==> src/rtl/rsa_decrypt.sv <==
`default_nettype none
// ============================================================================
// Module   : rsa_decrypt
// Purpose  : Multi-cycle modular exponentiation Plain = C^d mod n.
//            C is first reduced mod n with a restoring shift-subtract divider.
//            The exponent is then scanned MSB first with square-and-multiply.
//            Each modular multiply is a 16-step interleaved shift-add-reduce.
// Ports    : Clk, Reset (sync, active-high)
//            Start                   - request, sampled only in IDLE
//            Cipher_val/Exp_key/
//            Mod_key [WIDTH-1:0]     - C, d, n (captured on Start)
//            Plain_val [WIDTH-1:0]   - result, held until next completion
//            Plain_done              - one-cycle completion pulse
//            Busy                    - high while an operation is in flight
//            Err                     - one-cycle error pulse
// Config   : RSA_DEC_MODCHECK_EN - when defined, Start with Mod_key == 0
//            goes to ERR and pulses Err together with Plain_done.
//            When undefined, Err is tied low.
// Revision : 1.0 - initial release
// ============================================================================
module rsa_decrypt #(
  parameter int WIDTH = 16
) (
  input  logic             Clk,
  input  logic             Reset,
  input  logic             Start,
  input  logic [WIDTH-1:0] Cipher_val,
  input  logic [WIDTH-1:0] Exp_key,
  input  logic [WIDTH-1:0] Mod_key,
  output logic [WIDTH-1:0] Plain_val,
  output logic             Plain_done,
  output logic             Busy,
  output logic             Err
);

  localparam int            CW   = $clog2(WIDTH);
  localparam logic [CW-1:0] LAST = CW'(WIDTH - 1);

`ifdef RSA_DEC_MODCHECK_EN
  typedef enum logic [2:0] {
    IDLE = 3'd0, REDUCE = 3'd1, SQR = 3'd2, MUL = 3'd3, FINISH = 3'd4, ERR = 3'd5
  } state_t;
`else
  typedef enum logic [2:0] {
    IDLE = 3'd0, REDUCE = 3'd1, SQR = 3'd2, MUL = 3'd3, FINISH = 3'd4
  } state_t;
`endif

  state_t           state, state_nxt;
  logic [WIDTH-1:0] cipher, exponent, modulus;
  logic [WIDTH-1:0] base;   // running remainder during REDUCE, then C mod n
  logic [WIDTH-1:0] r;      // exponentiation accumulator R
  logic [WIDTH-1:0] acc;    // partial product of the current modular multiply
  logic [CW-1:0]    cnt;    // bit index within the current 16-step pass
  logic [CW-1:0]    ebit;   // exponent bit currently being processed

  // One extra bit of headroom: 2*acc and acc + x are both below 2n <= 2^17.
  logic [WIDTH:0]   mod_ext, red_try, mm_dbl, mm_add;
  logic [WIDTH-1:0] red_val, mm_val, mm_y;

  assign mod_ext = {1'b0, modulus};

  // Datapath step shared by all states; only the active state consumes it.
  always_comb begin
    red_try = {base, cipher[cnt]};
    red_val = (red_try >= mod_ext) ? WIDTH'(red_try - mod_ext) : WIDTH'(red_try);

    // SQR computes R*R, MUL computes R*base; x is always R.
    mm_y   = (state == MUL) ? base : r;
    mm_dbl = {acc, 1'b0};
    if (mm_dbl >= mod_ext) mm_dbl = mm_dbl - mod_ext;
    mm_add = mm_dbl + (mm_y[cnt] ? {1'b0, r} : {(WIDTH+1){1'b0}});
    mm_val = (mm_add >= mod_ext) ? WIDTH'(mm_add - mod_ext) : WIDTH'(mm_add);
  end

  always_ff @(posedge Clk) begin
    if (Reset) state <= IDLE;
    else       state <= state_nxt;
  end

  always_comb begin
    state_nxt = state;
    case (state)
      IDLE: begin
        if (Start) begin
`ifdef RSA_DEC_MODCHECK_EN
          state_nxt = (Mod_key == '0) ? ERR : REDUCE;
`else
          state_nxt = REDUCE;
`endif
        end
      end
      REDUCE: if (cnt == '0) state_nxt = SQR;
      SQR: begin
        if (cnt == '0) begin
          if (exponent[ebit])    state_nxt = MUL;
          else if (ebit == '0)   state_nxt = FINISH;
          else                   state_nxt = SQR;
        end
      end
      MUL:    if (cnt == '0) state_nxt = (ebit == '0) ? FINISH : SQR;
      FINISH: state_nxt = IDLE;
`ifdef RSA_DEC_MODCHECK_EN
      ERR:    state_nxt = IDLE;
`endif
      default: state_nxt = IDLE;
    endcase
  end

`ifdef RSA_DEC_MODCHECK_EN
  logic err_q;
  assign Err = err_q;
`else
  assign Err = 1'b0;
`endif

  always_ff @(posedge Clk) begin
    if (Reset) begin
      cipher     <= '0;
      exponent   <= '0;
      modulus    <= '0;
      base       <= '0;
      r          <= '0;
      acc        <= '0;
      cnt        <= '0;
      ebit       <= '0;
      Plain_val  <= '0;
      Plain_done <= 1'b0;
      Busy       <= 1'b0;
`ifdef RSA_DEC_MODCHECK_EN
      err_q      <= 1'b0;
`endif
    end else begin
      Plain_done <= 1'b0;
`ifdef RSA_DEC_MODCHECK_EN
      err_q      <= 1'b0;
`endif
      case (state)
        IDLE: begin
          if (Start) begin
            cipher   <= Cipher_val;
            exponent <= Exp_key;
            modulus  <= Mod_key;
            base     <= '0;
            acc      <= '0;
            cnt      <= LAST;
            ebit     <= LAST;
            Busy     <= 1'b1;
          end
        end
        REDUCE: begin
          base <= red_val;
          cnt  <= (cnt == '0) ? LAST : cnt - 1'b1;
          // R starts at 1, except n = 1 where every residue is 0.
          if (cnt == '0) r <= (modulus == WIDTH'(1)) ? '0 : WIDTH'(1);
        end
        SQR, MUL: begin
          acc <= mm_val;
          cnt <= (cnt == '0) ? LAST : cnt - 1'b1;
          if (cnt == '0) begin
            r   <= mm_val;
            acc <= '0;
            // A set bit still owes its MUL pass before moving to the next bit.
            if (state == MUL || !exponent[ebit]) ebit <= ebit - 1'b1;
          end
        end
        FINISH: begin
          Plain_val  <= r;
          Plain_done <= 1'b1;
          Busy       <= 1'b0;
        end
`ifdef RSA_DEC_MODCHECK_EN
        ERR: begin
          Plain_val  <= '0;
          Plain_done <= 1'b1;
          err_q      <= 1'b1;
          Busy       <= 1'b0;
        end
`endif
        default: ;
      endcase
    end
  end

endmodule
`default_nettype wire

==> config.mk <==
export PLATFORM = asap7
export DESIGN_NAME = rsa_decrypt
export DESIGN_NICKNAME = d
export VERILOG_FILES = /design/src/rtl/rsa_decrypt.sv
export SDC_FILE = /design/constraint.sdc
export NUM_CORES = 1
export LEC_CHECK = 0
export CORE_MARGIN = 0.5
export CORE_UTILIZATION = 35
export CORNER = WC
export CTS_CLUSTER_DIAMETER = 5
export DETAILED_ROUTE_END_ITERATION = 16
export DONT_BUFFER_PORTS = 1
export HOLD_SLACK_MARGIN = 6.0
export PLACE_DENSITY_LB_ADDON = 0.12
export SLEW_MARGIN = 20
export SYNTH_ARGS = -nofsm -noshare
export SYNTH_HDL_FRONTEND = slang
export SYNTH_SLANG_ARGS = --single-unit
==> constraint.sdc <==
# times in ps, capacitances in fF
create_clock -name Clk -period 2060 [get_ports Clk]
set_clock_uncertainty 5 [all_clocks]
set_input_delay 515 -clock Clk [delete_from_list [all_inputs] [get_ports Clk]]
set_output_delay 515 -clock Clk [all_outputs]
set_load 0.5 [all_outputs]
==> results of run 1 <==
-- placed cells by master (no fill, tap or decap), types with 25 or more instances in the layout --
master | synthesis | routed
AO21x1 | 92 | 92
AND2x2 | 67 | 67
MAJx2 | 43 | 43
BUFx2 | 138 | 25
OAI22x1 | 48 | 48
XNOR2x2 | 92 | 92
DFFHQNx1 | 125 | 124
AND3x1 | 44 | 44
INVx1 | 124 | 123
NAND2x1 | 99 | 99
OA211x2 | 100 | 100
OR3x1 | 45 | 45
OA21x2 | 49 | 49
NOR2x1 | 42 | 42
-- flip-flops by register name, indices dropped and copies added (netlist names), 3 cells and up --
register   flops
acc           16
ebit           4
exponent      16
state          3
cipher        16
base          16
r             16
Plain_val     16
modulus       16
cnt            4
-- synth_stat cells (all sizes together) (43+ instances only) --
library cell,count,area share (%)
DFFHQN,125,22
OA211,100,6.9
OAI22,48,4.1
NAND2,100,5.2
NOR2,43,2.3
INV,127,3.3
MAJ,43,3.3
OA21,49,3.0
AND3,45,2.4
XNOR2,105,10
OR3,45,2.3
AO21,94,4.9
BUF,153,6.9
AND2,67,3.5
-- per-layer routing --
metal | track usage [%] | share of wire, % | up-vias
M1 | - | - | 4653
M2 | 27.0 | 43 | 7183
M3 | 20.4 | 46 | 700
M4 | 2.99 | 8.1 | 91
M5 | 2.45 | 2.1 | 2
M6 | 0 | 0 | 0
M7 | 0 | 0 | -
-- per-stage QoR --
| step | worst slack (ps) | util (%) | std cells | hold slack (ps) |
|---|---|---|---|---|
| floorplan | 642 | - | 1398 | 70.0 |
| global placement | 333 | 34.3 | 1432 | 72.9 |
| detailed placement | 314 | 34.3 | 1432 | 73.4 |
| CTS | 303 | 36.1 | 1464 | 68.8 |
| global route | 243 | 36.2 | 1467 | 74.2 |
| finish | 284 | 36.2 | 1467 | 67.5 |
-- worst reg2reg max path, delay by kind of cell, from the launching register on --
family | cells | stage delay, ps
AOI/OAI and AO/OA | 9 | 421
buffers and inverters | 2 | 152
DFF | 1 | 160
adders and majority gates | 5 | 371
and+or+nand+nor | 9 | 634
-- how the worst min path moves through the flow --
| stage | endpoint | depth (start not counted) | slack, ps | from |
|---|---|---|---|---|
| 2_1_floorplan | Plain_val[10] | 1 | 70 | Plain_val[10] |
| 3_3_place_gp | Plain_val[11] | 1 | 73 | Plain_val[11] |
| 3_5_place_dp | Plain_val[9] | 1 | 73 | Plain_val[9] |
| 4_1_cts | Plain_val[12] | 1 | 69 | r[12] |
| 5_1_grt | Plain_val[12] | 1 | 74 | r[12] |
| 6_report | Plain_val[12] | 1 | 68 | r[12] |
-- cell type report --
cell class / count / area [um^2] / share of cell area (%)
inverters: 127 / 5.63 / 3.24
multi-input cells: 992 / 116 / 66.7
clock buffers: 26 / 7.77 / 4.48
well taps: 162 / 4.72 / 2.72
tie cells: 1 / 0.0437 / 0.0252
repair buffers: 28 / 2.39 / 1.38
clock inverters: 6 / 0.802 / 0.462
flip-flops and latches: 125 / 36.5 / 21.0
-- cell families (layout without fill, tap and decap cells) --
family	Yosys count	in the layout	synth area share [%]
AOI/OAI and AO/OA	411	411	29.5
xor gates and xnor gates	129	129	12.3
adders and majority gates	51	51	4.29
buffers and inverters	280	187	10.2
DFF	125	125	21.5
other	1	1	0.0258
and+or+nand+nor	401	401	22.2
==> results.toml, run 1 <==
[worst_setup_path]
crit_path_start = "state[2]"
rr_endpoint = "r[0]"
critPathMaxStageDelay_ps = 160
timing.rr.start = "state[2]"
critPathMaxFanout = 31
crit_buf_inv = 2
crit_end = "r[0]"
r2r_slack_ps = 284
cpMostUsedCell = "FAx1"
worstSetupStartpointType = "flip-flop"
crit_family = "simple AND/OR/NAND/NOR gates"
reg2reg_depth = 25
worstSetupEndpointType = "flip-flop"
crit_cells = 25
cp_slowest_cell = "DFFHQNx2"
crit_type = "flip-flop to flip-flop"
crit_required_ps = 2142
cp_data_arrival_time_ps = 1857

[synth]
postSynthCellCount = 1398
synth.distinct_cells = 49
async_reset_ff_share_pct = 0
syn_avg_cell_area_um2 = 0.121
synth.yosys.warnings = 1
synth-seq-cells = 125
synth_nets = 1457
synth_seq_area_share_pct = 21.5
synth_ff_type = "DFFHQNx1"
synth_area_um2 = 169

[floorplanning]
die_h_um = 23.0
dieArea_um2 = 529
ios = 70
start_util_pct = 35.3
coreArea_um2 = 479
num_rows = 81
fp.dieW_um = 23.0

[detailed_routing]
dr_total_vias = 12600
wl_m4_um = 383
drt_iter0_drc = 376
wl_mm = 4.76
wl_m2_mm = 2.06
wl_m3_mm = 2.21
avgViaCountPerCell = 8.61
detail_route.first_pass.iterations = 4
wire_per_inst_um = 3.24
final_antenna_net_count = 0
drc = 0

[cells_and_area]
finalInstanceArea_um2 = 173
area_growth_pct = 2.37
antenna_cells = 0
final_nets = 1351
n_fill_cell = 2289
drive_gt1_share_pct = 38.2

[clock_tree]
clock-sinks = 125
numCtsBuffers = 17
insertion_delay_ps = 125
cts_setup_buffers = 0
tritoncts = "done"
cts-hold-fix-buffers = 0
clock_path_buffers = 2
clk_pin_slew_ps = 18
cts_resized = 0
cts_max_level = 4
cts-root-buf = "BUFx8"

[timing]
fmax_mhz = 563
period_needed_ps = 1776
finalMaxSlewViolations = 0
hold_violations = 0
slew_headroom_pct = 28.7
rsz0062_at_grt = "false"
setup_viol = 0
finalSetupTns_ps = 0
fin_crit_sh_pct = 86.2
worst_slew_pin_slew_ps = 228

[grt]
grt.total_usage_pct = 10.8
grt.overflow.total = 0
grt_pass1_vias = 10900
grt_pass1_wl_mm = 6.82
grt_max_degree = 76

[place]
gp_congestion = 0.640
dp_hpwl_mm = 3.62
io_buffers = 0
place_area_um2 = 164

[min_path]
hp-class = "flip-flop to flip-flop"

[run_status]
status = "completed"

[run]
drv_cap = 0
Power of run 1 is not shown: default switching activity piles up to over one toggle a cycle in this logic, so the estimate is an artifact.
==> run 2: changes to the inputs <==
PLACE_DENSITY_LB_ADDON = default   (was 0.12)
==> run 2 against run 1 <==
Register-to-register slack hardly changed. Via count is 0.94% lower. Maximum frequency hardly changed. Sequential share of layout area is 0.078 points higher. Non-clock buffer count is 7 lower. Critical endpoint unchanged. Largest cell class unchanged.
==> results.toml, run 2 (synthesis gave the netlist of run 1 again) <==
[detailed_routing]
dr_total_vias = 12500
wl_m4_um = 440
final_antenna_net_count = 0
wire_per_inst_um = 2.99
wl_mm = 4.36
drt_iter0_drc = 389
detail_route.first_pass.iterations = 4
wl_m2_mm = 1.71
wl_m3_mm = 2.03
avgViaCountPerCell = 8.57
drc = 0

[grt]
grt.overflow.total = 0
grt_pass1_wl_mm = 6.41
grt_pass1_vias = 11100
grt.total_usage_pct = 9.81
grt_max_degree = 76

[place]
io_buffers = 0
dp_hpwl_mm = 3.29
gp_congestion = 0.654

[min_path]
hp-class = "flip-flop to flip-flop"

[cells_and_area]
antenna_cells = 0
n_fill_cell = 2223
multi_input_area_um2 = 116
final_cell_mix = "DFFHQNx1, INVx1, OA211x2"
post-route-util_pct = 36.0
area_growth_pct = 1.99
final_nets = 1344
seqCellArea_um2 = 36.5
final_common_cell = "DFFHQNx1"
drive_gt1_share_pct = 37.8

[worst_setup_path]
cp_data_arrival_time_ps = 1856
crit_required_ps = 2141
cp_slowest_cell = "DFFHQNx2"
worstPathCellList = "BUFx2, NAND2x1, OA211x2, OA211x2, AOI211x1, AND3x1, AND2x2, FAx1, FAx1, INVx1, FAx1, AND5x1, AO211x2, OR4x1, MAJx2, MAJx2, AO22x2, AO221x1, AO32x1, AND4x2, NOR2x2, AND5x1, OR4x1, OAI22x1"
worstSetupEndpointType = "flip-flop"
crit_type = "flip-flop to flip-flop"
critPathMaxFanout = 29
cpMostUsedCell = "FAx1"
worstSetupStartpointType = "flip-flop"
critPathMaxStageDelay_ps = 159

[floorplanning]
coreArea_um2 = 479
fp.dieW_um = 23.0
die_h_um = 23.0
dieArea_um2 = 529
start_util_pct = 35.3
ios = 70
num_rows = 81

[clock_tree]
cts_setup_buffers = 0
clk_pin_slew_ps = 20
tritoncts = "done"
insertion_delay_ps = 117
clock-sinks = 125
cts_resized = 0
clock_path_buffers = 2
cts_max_level = 4
cts-hold-fix-buffers = 0
cts-root-buf = "BUFx8"
numCtsBuffers = 17

[timing]
finalMaxSlewViolations = 0
rsz0062_at_grt = "false"
holdWs_ps = 69.0
hold_violations = 0
setup_viol = 0
slew_headroom_pct = 28.2
fin_crit_sh_pct = 86.2
worst_slew_pin_slew_ps = 230
fmax_mhz = 563
finalSetupTns_ps = 0
period_needed_ps = 1775

[run_status]
status = "completed"

[run]
drv_cap = 0
run 2: final cells by class:
cell class	count	share of cell area, %
Inverter	127	3.26
Clock buffer	23	4.13
Tie cell	1	0.0253
Tap cell	162	2.73
Clock inverter	9	0.810
Sequential cell	125	21.1
Multi-Input combinational cell	992	66.9
Timing Repair Buffer	21	1.03
run 2: final timing paths:
path / slack (ps) / cells after the start / endpoint / start
worst max-delay path: 285 / 24 / r[0] / state[2]
worst min-delay path: 69 / 1 / Plain_val[12] / r[12]
worst max register to register: 285 / 24 / r[0] / state[2]
worst min register to register: 69 / 1 / Plain_val[12] / r[12]
run 2: critical path: cells and delay by family (launching register included):
kind                     cells  cell delay (ps)
adder cells (fa/ha/maj)      5              362
buffers and inverters        2              158
flip-flops                   1              159
AO/OA/AOI/OAI                8              430
AND/OR/NAND/NOR              9              612
run 2: per-stage QoR:
step	instances	setup WS, ps	instance area (um^2)
finish	1460	285	173
global route	1460	229	173
CTS	1458	306	173
detailed placement	1426	311	164
global placement	1424	336	164
floorplan	1398	642	169
run 2: metal layers:
metal  part of all wire (%)  GRT usage, %
M6                        0             0
M4                       10          3.06
M3                       47          19.0
M5                      4.0          2.67
M2                       39          23.2
M7                        0             0
Power of run 2 is left out for the same reason.
==> run 3: changes to the inputs <==
CORE_UTILIZATION = 40   (was 35)
PLACE_DENSITY = 0.63   (was default)
==> run 3 against run 2 <==
Critical path depth unchanged. Critical endpoint unchanged. Cell area decreased by 1.0%. Largest cell class unchanged. Utilization increased by 4.6 points. Sequential share of layout area increased by 0.21 points. Worst setup slack got worse by 3.5 ps.
==> results.toml, run 3 (synthesis gave the netlist of run 1 again) <==
[floorplanning]
start_util_pct = 40.2
ios = 70
die_h_um = 21.6
fp.dieW_um = 21.6
coreArea_um2 = 421
dieArea_um2 = 466
num_rows = 76

[cells_and_area]
final_nets = 1351
antenna_cells = 0
drive_gt1_share_pct = 38.2
post-route-util_pct = 40.6
fin_cells = 1457
final_common_cell = "DFFHQNx1"
finalInstanceArea_um2 = 171
final_cell_mix = "DFFHQNx1, INVx1, OA211x2"
area_growth_pct = 0.964

[run_status]
status = "completed"

[timing]
rsz0062_at_grt = "false"
slew_headroom_pct = 23.9
hold_violations = 0
period_needed_ps = 1779
fin_crit_sh_pct = 86.3
finalMaxSlewViolations = 0
finalSetupTns_ps = 0
fmax_mhz = 562
setup_viol = 0
worst_slew_pin_slew_ps = 244

[detailed_routing]
dr_total_vias = 12600
wire_per_inst_um = 2.91
avgViaCountPerCell = 8.63
final_antenna_net_count = 0
wl_mm = 4.24
detail_route.first_pass.iterations = 4
drc = 0
drt_iter0_drc = 409

[worst_setup_path]
timing.rr.start = "state[2]"
cp_data_arrival_time_ps = 1877
worstSetupStartpointType = "flip-flop"
reg2reg_depth = 24
rr_endpoint = "r[0]"
crit_required_ps = 2158
crit_type = "flip-flop to flip-flop"
critPathMaxFanout = 33
r2r_slack_ps = 281
worstSetupEndpointType = "flip-flop"

[clock_tree]
tritoncts = "done"
cts_resized = 0
clock-sinks = 125
cts-root-buf = "BUFx4"
numCtsBuffers = 17
cts_max_level = 4
clk_pin_slew_ps = 24
clock_path_buffers = 2
cts-hold-fix-buffers = 0
insertion_delay_ps = 131
cts_setup_buffers = 0

[place]
dp_hpwl_mm = 3.19
gp_congestion = 0.629
io_buffers = 0
place_area_um2 = 164
numPlacedInstances = 1423

[grt]
grt_pass1_wl_mm = 6.25
grt_pass1_vias = 10900
grt_max_degree = 58
grt.overflow.total = 0
grt.total_usage_pct = 11.0

[min_path]
hp-class = "flip-flop to flip-flop"
hold_path_depth = 1
whs_endpoint = "Plain_val[12]"
min_from = "r[12]"

[run]
drv_cap = 0
-- run 3: cell types whose count changed in the layout (fill, tap and decap cells not counted), moves of 2 or more --
cell / previous run / this run
BUFx12f: 0 / 2
BUFx16f: 16 / 0
BUFx2: 16 / 23
BUFx10: 2 / 18
-- run 3: metrics by stage --
stage	hold slack (ps)	setup slack, ps
after global routing	73.4	227
after global placement	72.5	344
final	69.2	281
after detailed placement	73.5	311
after floorplan	70.0	642
after CTS	70.3	305
-- run 3: how the worst max path moves through the flow --
| stage | startpoint | to | slack [ps] | cells after the start |
|---|---|---|---|---|
| floorplan | modulus[1] | r[0] | 642 | 27 |
| global placement | state[2] | r[0] | 344 | 24 |
| finish | state[2] | r[0] | 281 | 24 |
| detailed placement | state[2] | r[0] | 311 | 24 |
| CTS | state[2] | r[0] | 305 | 24 |
| global route | state[2] | r[0] | 227 | 24 |
-- run 3: final cells by class --
class                      count  area (um^2)
fill                        2004          250
multi-input combinational    992          116
sequential                   125         36.5
inverter                     127         5.61
clock buffer                  25         5.35
tap                          152         4.43
timing repair buffer          28         2.61
clock inverter                 7        0.933
tie                            1       0.0437
-- run 3: critical path, stage by stage (launching register included) --
cell and delay (ps):
DFFHQNx2 170, INVx1 126, OR3x1 69, AO21x1 34, OA211x2 57, AOI211x1 99, AND3x1 101, AND2x2 48
FAx1 149, FAx1 68, INVx1 35, FAx1 69, AND5x1 78, AO211x2 36, OR4x1 28, MAJx2 45
MAJx2 43, AO22x2 44, AO221x1 45, AO32x1 52, AND4x2 101, NOR2x2 85, AND5x1 68, OR4x1 63
OAI22x1 23
-- run 3: metal layers --
metal,share of wire [%],global-route usage (%),wire [um]
M2,38,25.6,1610
M3,48,21.8,2020
M4,11,3.45,457
M5,3.5,2.72,147
M6,0,0,0
M7,0,0,0
Power of run 3 is left out for the same reason.
